--- config.mk ---
export PLATFORM = asap7
export DESIGN_NAME = serial_subtractor
export DESIGN_NICKNAME = d
export VERILOG_FILES = /design/src/rtl/serial_arith_pkg.sv /design/src/rtl/full_subtractor.sv /design/src/rtl/serial_subtractor.sv
export SDC_FILE = /design/constraint.sdc
export NUM_CORES = 1
export LEC_CHECK = 0
export BUFFER_PORTS_ARGS = -buffer_cell BUFx4_ASAP7_75t_R
export CAP_MARGIN = 20
export CORE_AREA = 0.8 0.8 8.3 8.5
export CORNER = BC
export CTS_CLUSTER_SIZE = 10
export DETAILED_ROUTE_END_ITERATION = 8
export DIE_AREA = 0 0 9.1 9.3
export PLACE_DENSITY = 0.62
export SLEW_MARGIN = 20
export SYNTH_ARGS = -nofsm -noshare
export SYNTH_HDL_FRONTEND = slang
export SYNTH_SLANG_ARGS = --single-unit
--- constraint.sdc ---
# times in ps, capacitances in fF
create_clock -name clk -period 180 [get_ports clk]
set_input_delay 45 -clock clk [delete_from_list [all_inputs] [get_ports clk]]
set_output_delay 45 -clock clk [all_outputs]
set_load 2 [all_outputs]
--- src/rtl/serial_arith_pkg.sv ---
// Shared definitions for the bit-serial arithmetic blocks: FSM encoding,
// default operand width and the full-subtractor borrow equation.
package serial_arith_pkg;

    typedef enum logic [1:0] {
        IDLE = 2'd0,
        BUSY = 2'd1,
        DONE = 2'd2
    } state_t;

    localparam int DEFAULT_WIDTH = 8;

    function automatic logic fs_borrow(input logic a, input logic b, input logic bin);
        return (~a & b) | (~(a ^ b) & bin);
    endfunction

endpackage

--- src/rtl/full_subtractor.sv ---
// Combinational one-bit full subtractor: diff = a - b - borrowIn.
module full_subtractor
    import serial_arith_pkg::*;
(
    input  logic a,
    input  logic b,
    input  logic borrowIn,
    output logic diff,
    output logic borrowOut
);

    assign diff      = a ^ b ^ borrowIn;
    assign borrowOut = fs_borrow(a, b, borrowIn);

endmodule

--- src/rtl/serial_subtractor.sv ---
// Bit-serial WIDTH-bit subtractor (a - b - borrowIn), LSB first, valid/ready on both sides.
// Define SERIAL_SUB_OVF_EN to add the signed overflow output.
module serial_subtractor
    import serial_arith_pkg::*;
#(
    parameter int WIDTH = DEFAULT_WIDTH
) (
    input  logic             clk,
    input  logic             reset,
    input  logic             inValid,
    output logic             inReady,
    input  logic [WIDTH-1:0] a,
    input  logic [WIDTH-1:0] b,
    input  logic             borrowIn,
    output logic             outValid,
    input  logic             outReady,
    output logic [WIDTH-1:0] difference,
    output logic             borrowOut
`ifdef SERIAL_SUB_OVF_EN
    ,
    output logic             overflow
`endif
);

    localparam int CW = $clog2(WIDTH);
    localparam logic [CW-1:0] LAST = CW'(WIDTH - 1);

    state_t           r_state;
    state_t           w_next_state;
    logic [CW-1:0]    r_count;
    logic [WIDTH-1:0] r_a;
    logic [WIDTH-1:0] r_b;
    logic             r_brw;
    logic [WIDTH-1:0] r_diff;
    logic             r_borrow_out;
    logic             w_d;
    logic             w_brw_next;
    logic             w_last;
    logic             w_accept;
`ifdef SERIAL_SUB_OVF_EN
    logic             r_a_msb;
    logic             r_b_msb;
    logic             r_ovf;
`endif

    assign w_accept = (r_state == IDLE) && inValid;
    assign w_last   = (r_count == LAST);

    full_subtractor u_fs (
        .a        (r_a[0]),
        .b        (r_b[0]),
        .borrowIn (r_brw),
        .diff     (w_d),
        .borrowOut(w_brw_next)
    );

    always_ff @(posedge clk or posedge reset) begin
        if (reset) begin
            r_state <= IDLE;
        end else begin
            r_state <= w_next_state;
        end
    end

    always_comb begin
        w_next_state = r_state;
        case (r_state)
            IDLE:    if (inValid)  w_next_state = BUSY;
            BUSY:    if (w_last)   w_next_state = DONE;
            DONE:    if (outReady) w_next_state = IDLE;
            default: w_next_state = IDLE;
        endcase
    end

    // Operands shift right so the current bit is always at index 0; the
    // result fills from the MSB so it is aligned after exactly WIDTH shifts.
    always_ff @(posedge clk or posedge reset) begin
        if (reset) begin
            r_count      <= '0;
            r_a          <= '0;
            r_b          <= '0;
            r_brw        <= 1'b0;
            r_diff       <= '0;
            r_borrow_out <= 1'b0;
`ifdef SERIAL_SUB_OVF_EN
            r_a_msb      <= 1'b0;
            r_b_msb      <= 1'b0;
            r_ovf        <= 1'b0;
`endif
        end else if (w_accept) begin
            r_count <= '0;
            r_a     <= a;
            r_b     <= b;
            r_brw   <= borrowIn;
`ifdef SERIAL_SUB_OVF_EN
            r_a_msb <= a[WIDTH-1];
            r_b_msb <= b[WIDTH-1];
`endif
        end else if (r_state == BUSY) begin
            r_a    <= {1'b0, r_a[WIDTH-1:1]};
            r_b    <= {1'b0, r_b[WIDTH-1:1]};
            r_brw  <= w_brw_next;
            r_diff <= {w_d, r_diff[WIDTH-1:1]};
            if (w_last) begin
                r_borrow_out <= w_brw_next;
`ifdef SERIAL_SUB_OVF_EN
                r_ovf        <= (r_a_msb ^ r_b_msb) & (w_d ^ r_a_msb);
`endif
            end else begin
                r_count <= r_count + CW'(1);
            end
        end
    end

    assign inReady    = (r_state == IDLE);
    assign outValid   = (r_state == DONE);
    assign difference = r_diff;
    assign borrowOut  = r_borrow_out;
`ifdef SERIAL_SUB_OVF_EN
    assign overflow   = r_ovf;
`endif

endmodule

==> results of run 1 <==
metal layers:
| metal | up-vias | track usage | share of wire |
|---|---|---|---|
| M1 | 603 | - | - |
| M2 | 875 | 0.151 | 0.38 |
| M3 | 110 | 0.134 | 0.49 |
| M4 | 14 | 0.0277 | 0.11 |
| M5 | 0 | 0.0155 | 0.021 |
| M6 | 0 | 0 | 0 |
| M7 | - | 0 | 0 |
timing repair:
item / in CTS / in global routing
endpoints found under the setup margin: 2 / 2
setup buffers: 3 / 0
pin swaps: 0 / 1
resized for setup: 1 / 1
worst max-delay path: stages (launching register included):
cell	delay (ps)
DFFASRHQNx1	50
INVx1	13
AND2x2	17
BUFx4f	13
flip-flops by register name (all words and copies together), names as in the netlist:
register	flops
borrowOut	1
difference	8
r_a	8
r_b	8
r_brw	1
r_count	3
r_state	2
cells in the mapped netlist (2+ instances only):
master / instances
AND2x2: 3
AND5x1: 2
AO21x1: 16
AO21x2: 3
AO32x1: 16
AOI211x1: 3
BUFx2: 4
BUFx3: 3
BUFx6f: 3
DFFASRHQNx1: 31
INVx1: 35
NOR2x1: 2
OA21x2: 9
OR3x1: 10
layout make-up:
| cell class | instances | area (um^2) | area share |
|---|---|---|---|
| tie cells | 31 | 1.36 | 0.0481 |
| well taps | 56 | 1.63 | 0.0579 |
| multi-input cells | 71 | 7.52 | 0.267 |
| inverters | 35 | 1.53 | 0.0543 |
| clock buffers | 6 | 0.437 | 0.0155 |
| flip-flops and latches | 31 | 11.8 | 0.417 |
| repair buffers | 40 | 3.97 | 0.141 |
how the worst max path moves through the flow:
stage                         end  slack, ps  startpoint
detailed placement        inReady         27  r_state[0]
floorplan           difference[7]         30  r_state[0]
CTS                       inReady          2  r_state[0]
finish                   outValid          7  r_state[1]
global placement          inReady         28  r_state[0]
global route             outValid          1  r_state[1]
power by group:
part | switching, uW | internal, uW
Combinational | 333 | 367
Clock | 80.7 | 44.6
Sequential | 64.7 | 417
stage by stage:
step	cell area, um^2	hold WS (ps)	util	power (uW)
2_1_floorplan	23.2	38.2	-	1050
3_5_place_dp	27.6	40.1	0.489	1180
3_3_place_gp	27.6	39.7	0.489	1170
4_1_cts	28.3	24.8	0.503	1320
6_report	28.2	25.7	0.501	1310
5_1_grt	28.2	22.8	0.501	1360
cells by family (layout without fill, tap and decap cells):
logic type,Yosys count,count (layout),share of synthesized area
fa+ha+maj,1,1,0.00935
buf+inv,45,81,0.115
other cells,1,31,0.00200
compound gates,50,50,0.246
flops,31,31,0.538
simple gates,20,20,0.0895
==> results.cfg, run 1 <==
[outcome]
run_status = completed

[cts]
clk_pin_slew_ps = 19
cts_sinks = 31
cts_tree = done
numCtsBuffers = 5
root_buffer = BUFx2
clock_latency_ps = 36
cts_max_level = 2
cts_buffer_depth = 2
ctsHoldBuffers = 0

[logic_synthesis]
ys_seq_area_frac = 0.538
synth_top_area_share = 0.538
yosys-top-cells-area = DFFASRHQNx1 (54%), AO32x1 (8.5%), INVx1 (7.0%)
ys_seq_elements = 31
ys_warn_count = 1
netlist_area_um2 = 21.8
synth_flop_cell = DFFASRHQNx1
async_reset_ff_frac = 1.00
syn_inst = 148
synth_area_leader_cell = DFFASRHQNx1
synth.avg_cell_area_um2 = 0.148
ys_types = 22

[cells_and_area]
n_antenna_cell = 0
instances_no_fill = 270
fill_cells = 309
final_common_cell = INVx1
final_nets = 237
drive_above_1_share = 0.294
layout_common_cells = INVx1 (35), DFFASRHQNx1 (31), TIEHIx1 (31)
syn_to_final_growth_pct = 29.1

[hold_path]
hp-class = in2reg
hold_depth = 2
min-delay-start = a[7]
hold_end = r_a[7]

[worst_setup_path]
crit_required_ps = 135
r2r_end = difference[2]
reg2reg_from = r_state[0]
crit_arrival_ps = 128
critPathLaunchType = flip-flop
r2r_slack_ps = 11
crit_fanout = 3
reg2reg_depth = 5
end_kind = primary output
path_class = reg2out

[floorplanning]
die_y_um = 9.30
core_area_um2 = 56.3
start_util = 0.388
io_pins = 32
dieArea_um2 = 84.6
die_w_um = 9.10
row_count = 28

[placement]
dpl.cell_count = 262
hpwl_um = 292
port_buffers = 31
post-place-ws_ps = 27.0
place_congestion = 0.523

[global_route]
track_usage = 0.0672
gr-total-overflow = 0
grt_pass1_vias = 1558
grt_max_degree = 32
grt_pass1_wl_um = 709

[sta]
setup_slack_ps = 7.38
slew_viol_final = 0
rsz0062_at_grt = no
finalCriticalPeriod_ps = 173
period_share = 0.959
maxSlewHeadroom = 0.760
fmax_mhz = 5790
finalHoldViolCount = 0
tightest_slew_ps = 76.8
setup_viol = 0
skew_ps = 3.52
fin_tns_setup_ps = 0

[routing]
dr.pass1.iters = 4
avgRoutedWirePerCell_um = 1.57
wl_m3_um = 209
drt-initial-drc-count = 50
viasPerCell = 5.93
wl_m4_um = 46
wl_m2_um = 160
antenna_left = 0
drcViolationCount = 0
wl_um = 425
dr_total_vias = 1602

[power]
leakage_uw = 0.0128
ir_drop_uv = 8500
powerDensity_nw_per_um2 = 46400

[job]
maxCapViolations = 0
Note: power is estimated with default switching activity, not from simulation.
==> inputs of run 2 (changes only) <==
PLACE_DENSITY = 0.65   (was 0.62)
clock period = 140 ps   (was 180 ps; I/O delays follow)
==> run 2 against run 1 <==
Net effect: the run now ends with setup timing unresolved; sequential power grew 28%; clock power grew 86%; sequential share of layout area shrank 4.6 points; worst hold slack lost 11 ps; routed wire length grew 5.6%; clock skew shrank 0.72 ps; die area is the same; critical path type unchanged.
==> results.cfg, run 2 (synthesized netlist as in run 1, its figures left out) <==
[routing]
wl_um = 449
viasPerCell = 5.82
drt-initial-drc-count = 75
dr_total_vias = 1733
dr.pass1.iters = 2
antenna_left = 0
avgRoutedWirePerCell_um = 1.51
drcViolationCount = 0

[outcome]
failed_checks = setup timing
run_status = finished with violations

[worst_setup_path]
crit_fanout = 2
crit_required_ps = 105
worst_path_largest_cell_delay_ps = 48
cpMaxStageDelayCell = DFFASRHQNx1
crit_arrival_ps = 128
end_kind = primary output
reg2reg_depth = 6
critPathLaunchType = flip-flop
crit_path_cell_trace = BUFx3 -> AND2x4 -> BUFx6f
path_class = reg2out

[power]
total_power_uw = 2000
leakage_uw = 0.0166
ir_drop_uv = 12000
powerDensity_nw_per_um2 = 63000

[sta]
setup_viol = 33
maxSlewHeadroom = 0.784
finalCriticalPeriod_ps = 163
slew_viol_final = 0
fmax_mhz = 6120
setup_slack_ps = -23.4
whs_ps = 14.5
tightest_slew_ps = 69.2
finalHoldViolCount = 0
rsz0062_at_grt = yes
skew_ps = 2.80
period_share = 1.17

[cells_and_area]
multiInputGateArea_um2 = 7.90
drive_above_1_share = 0.397
layout_common_cells = DFFASRHQNx1 (31), TIEHIx1 (31), INVx1 (30)
regArea_um2 = 11.8
n_antenna_cell = 0
syn_to_final_growth_pct = 45.3
final_nets = 263
utilization = 0.563
fill_cells = 307

[placement]
hpwl_um = 287
port_buffers = 31
place_congestion = 0.509
post-place-ws_ps = -4.54

[hold_path]
hp-class = in2reg
hold_depth = 2

[global_route]
track_usage = 0.0679
grt_pass1_vias = 1591
grt_max_degree = 32
grt_pass1_wl_um = 708
gr-total-overflow = 0

[cts]
root_buffer = BUFx2
cts_sinks = 31
clk_pin_slew_ps = 22
numCtsBuffers = 5
clock_latency_ps = 36
cts_tree = done
cts_max_level = 2
cts_buffer_depth = 2

[floorplanning]
core_area_um2 = 56.3
row_count = 28
die_y_um = 9.30
io_pins = 32
die_w_um = 9.10
dieArea_um2 = 84.6
start_util = 0.388

[job]
maxCapViolations = 0
## run 2: cell count changes in the layout (fill, tap and decap cells not counted), moves of 5 or more
cell / change
BUFx3: +18
BUFx4: -10
BUFx4f: +8
BUFx6f: +8
INVx1: -5
INVx2: +5
## run 2: path summary, 6_finish.rpt
check	start	to	slack (ps)
worst max-delay path	r_state[1]	inReady	-23
worst min-delay path	a[7]	r_a[7]	14
worst max register to register	r_state[1]	r_count[0]	-21
worst min register to register	r_b[1]	r_b[1]	48
max in group asynchronous	reset	r_state[1]	97
min in group asynchronous	reset	r_a[5]	27
## run 2: per-stage QoR
stage               cell area (um^2)  setup TNS [ps]  instances
CTS                             30.9            -332        289
finish                          31.7            -450        298
global route                    31.7            -578        298
floorplan                       23.2           -3.12        178
global placement                27.9           -7.54        264
detailed placement              27.9           -22.9        264
## run 2: cell type report
cell class,instances,share of cell area
repair buffers,65,0.211
multi-input cells,72,0.249
tie cells,31,0.0427
inverters,35,0.0506
flip-flops and latches,31,0.370
well taps,56,0.0515
clock buffers,8,0.0248
## run 2: worst max-delay path, delay by kind of cell, from the launching register on
kind | cells | cell delay (ps)
flops | 1 | 48
buf+inv | 2 | 30
simple gates | 1 | 14
## run 2: power breakdown
part | total, uW | switching [uW] | internal, uW
clock network | 232 | 111 | 121
logic | 1150 | 496 | 655
registers | 617 | 80.6 | 536
## run 2: routing by layer
| layer | vias up | routed length, um | global-route usage |
|---|---|---|---|
| M1 | 659 | - | - |
| M2 | 961 | 165 | 0.146 |
| M3 | 93 | 229 | 0.136 |
| M4 | 20 | 38 | 0.0272 |
| M5 | 0 | 15 | 0.0230 |
| M6 | 0 | 0 | 0 |
| M7 | - | 0 | 0 |
## run 2: repair_timing
action	CTS	global route
setup endpoints to repair	30	42
gates resized for setup	27	2
pin swaps	0	1
hold buffers	0	0
setup buffers	14	9
gates cloned	3	0
==> inputs of run 3 (changes only) <==
ABC_AREA = 1   (was not set)
ABC_CLOCK_PERIOD_IN_PS = 140   (was not set)
CORE_AREA = 0.8 0.8 8.6 8.8   (was 0.8 0.8 8.3 8.5)
DIE_AREA = 0 0 9.4 9.6   (was 0 0 9.1 9.3)
PLACE_DENSITY = 0.64   (was 0.65)
==> run 3 against run 2 <==
Net effect: routed wire length decreased by 10%; die area increased by 6.6%; highest routed layer unchanged; non-clock buffer count increased by 6; largest cell class unchanged; critical path depth increased by 1; via count decreased by 6.1%; critical path type unchanged; the flow still finishes with violations (setup timing); cell count increased by 7.4%; synthesized cell count increased by 8.1%; design area increased by 10%.
==> results.cfg, run 3 <==
[sta]
maxSlewHeadroom = 0.767
rsz0062_at_grt = yes
setup_slack_ps = -30.0
finalHoldViolCount = 0
tightest_slew_ps = 74.5
fmax_mhz = 5880
finalCriticalPeriod_ps = 170
period_share = 1.21
setup_viol = 40
whs_ps = 11.7
slew_viol_final = 0
skew_ps = 2.47

[worst_setup_path]
critPathTopFamily = flip-flops
cpMaxStageDelayCell = DFFASRHQNx1
crit_path_cell_trace = BUFx3 -> BUFx6f -> NOR2x2 -> BUFx6f
end_kind = primary output
crit_fanout = 3
critPathLaunchType = flip-flop
crit_required_ps = 105
cp_num_buf_inv = 3
worst_path_largest_cell_delay_ps = 46
path_class = reg2out
crit_arrival_ps = 135
path_common_cell = BUFx6f

[placement]
post-place-ws_ps = 0.204
place_congestion = 0.515
hpwl_um = 287
port_buffers = 31
placed_area_um2 = 30.9

[floorplanning]
die_y_um = 9.60
start_util = 0.387
core_area_um2 = 60.9
row_count = 29
die_w_um = 9.40
dieArea_um2 = 90.2
io_pins = 32

[routing]
avgRoutedWirePerCell_um = 1.26
wl_m2_um = 162
dr.pass1.iters = 2
wl_m3_um = 200
drcViolationCount = 0
antenna_left = 0
viasPerCell = 5.08
wl_um = 404
dr_total_vias = 1627
drt-initial-drc-count = 27
wl_m4_um = 29

[cts]
clock_latency_ps = 36
cts_buffer_depth = 2
cts_max_level = 2
numCtsBuffers = 5
root_buffer = BUFx2
cts_tree = done
cts_sinks = 31
clk_pin_slew_ps = 21

[logic_synthesis]
netlist_area_um2 = 23.6
synth.avg_cell_area_um2 = 0.147
synth_common_cells = NAND2x1 (34), INVx1 (33), DFFASRHQNx1 (31)
async_reset_ff_frac = 1.00
yosys-top-cells-area = DFFASRHQNx1 (50%), NAND2x1 (13%), AOI22x1 (8.7%)
ys_seq_elements = 31
synth_top_area_share = 0.498
syn_inst = 160
ys_seq_area_frac = 0.498
yosysMostFrequentCell = NAND2x1
ys_warn_count = 1
synth_area_leader_cell = DFFASRHQNx1
ys_types = 21
synth_flop_cell = DFFASRHQNx1

[cells_and_area]
utilization = 0.573
multiInputGateArea_um2 = 9.89
final_common_cell = INVx1
drive_above_1_share = 0.378
n_antenna_cell = 0
fill_cells = 325
final_nets = 283
syn_to_final_growth_pct = 48.0
regArea_um2 = 11.8
fin_area_um2 = 34.9
layout_common_cells = INVx1 (33), DFFASRHQNx1 (31), TIEHIx1 (31)

[outcome]
run_status = finished with violations
failed_checks = setup timing

[global_route]
gr-total-overflow = 0
grt_pass1_wl_um = 697
grt_pass1_vias = 1646
grt_max_degree = 32
track_usage = 0.0618

[power]
leakage_uw = 0.0187
powerDensity_nw_per_um2 = 64100
ir_drop_uv = 14200

[hold_path]
hp-class = in2reg

[job]
maxCapViolations = 0
run 3: path summary, 6_finish.rpt:
path	from	to	slack (ps)	depth (start not counted)
worst min-delay path	a[6]	r_a[6]	12	3
worst max register to register	r_state[1]	r_b[0]	-26	8
max in group asynchronous	reset	difference[5]	93	3
worst min register to register	r_count[2]	r_count[2]	39	1
worst max-delay path	r_state[1]	outValid	-30	4
min in group asynchronous	reset	r_b[1]	24	3
run 3: final cells by class:
type / count / area share
tap: 58 / 0.0485
multi-input combinational: 86 / 0.283
sequential: 31 / 0.337
inverter: 35 / 0.0460
timing repair buffer: 71 / 0.224
tie: 31 / 0.0389
clock buffer: 8 / 0.0226
run 3: per-layer routing:
metal | GRT usage | share of wire | vias to the layer above
M3 | 0.126 | 0.50 | 66
M1 | - | - | 660
M6 | 0 | 0 | 0
M4 | 0.0210 | 0.072 | 20
M7 | 0 | 0 | -
M2 | 0.135 | 0.40 | 881
M5 | 0.0199 | 0.030 | 0
run 3: timing repair:
item | CTS | global route
hold buffers | 0 | 0
setup buffers | 15 | 7
resized for setup | 21 | 11
pin swaps | 2 | 12
cloned | 1 | 0
setup endpoints to repair | 20 | 41
run 3: kinds of logic (layout without fill, tap and decap cells):
logic type / after synthesis / in the layout / synth area share
and+or+nand+nor: 50 / 50 / 0.196
buffers and inverters: 42 / 114 / 0.114
AOI/OAI and AO/OA: 35 / 35 / 0.181
DFF: 31 / 31 / 0.498
adders and majority gates: 1 / 1 / 0.00866
other: 1 / 31 / 0.00186
run 3: where the power goes:
group / total, uW / internal [uW] / switching, uW
Sequential: 577 / 515 / 62.5
Combinational: 1430 / 702 / 725
Clock: 232 / 121 / 111
Total: 2240 / 1340 / 898
run 3: worst reg2reg max path, delay by kind of cell (launching register included):
kind,cells,stage delay [ps]
buffers and inverters,5,75
flip-flops,1,46
AND/OR/NAND/NOR,2,21
AO/OA/AOI/OAI,1,10
run 3: stage by stage:
step,TNS (ps),power [uW],instances
after floorplan,-70.8,1480,190
after global placement,0,1710,289
after detailed placement,0,1720,289
after CTS,-341,2110,313
after global routing,-917,2320,320
final,-708,2240,320
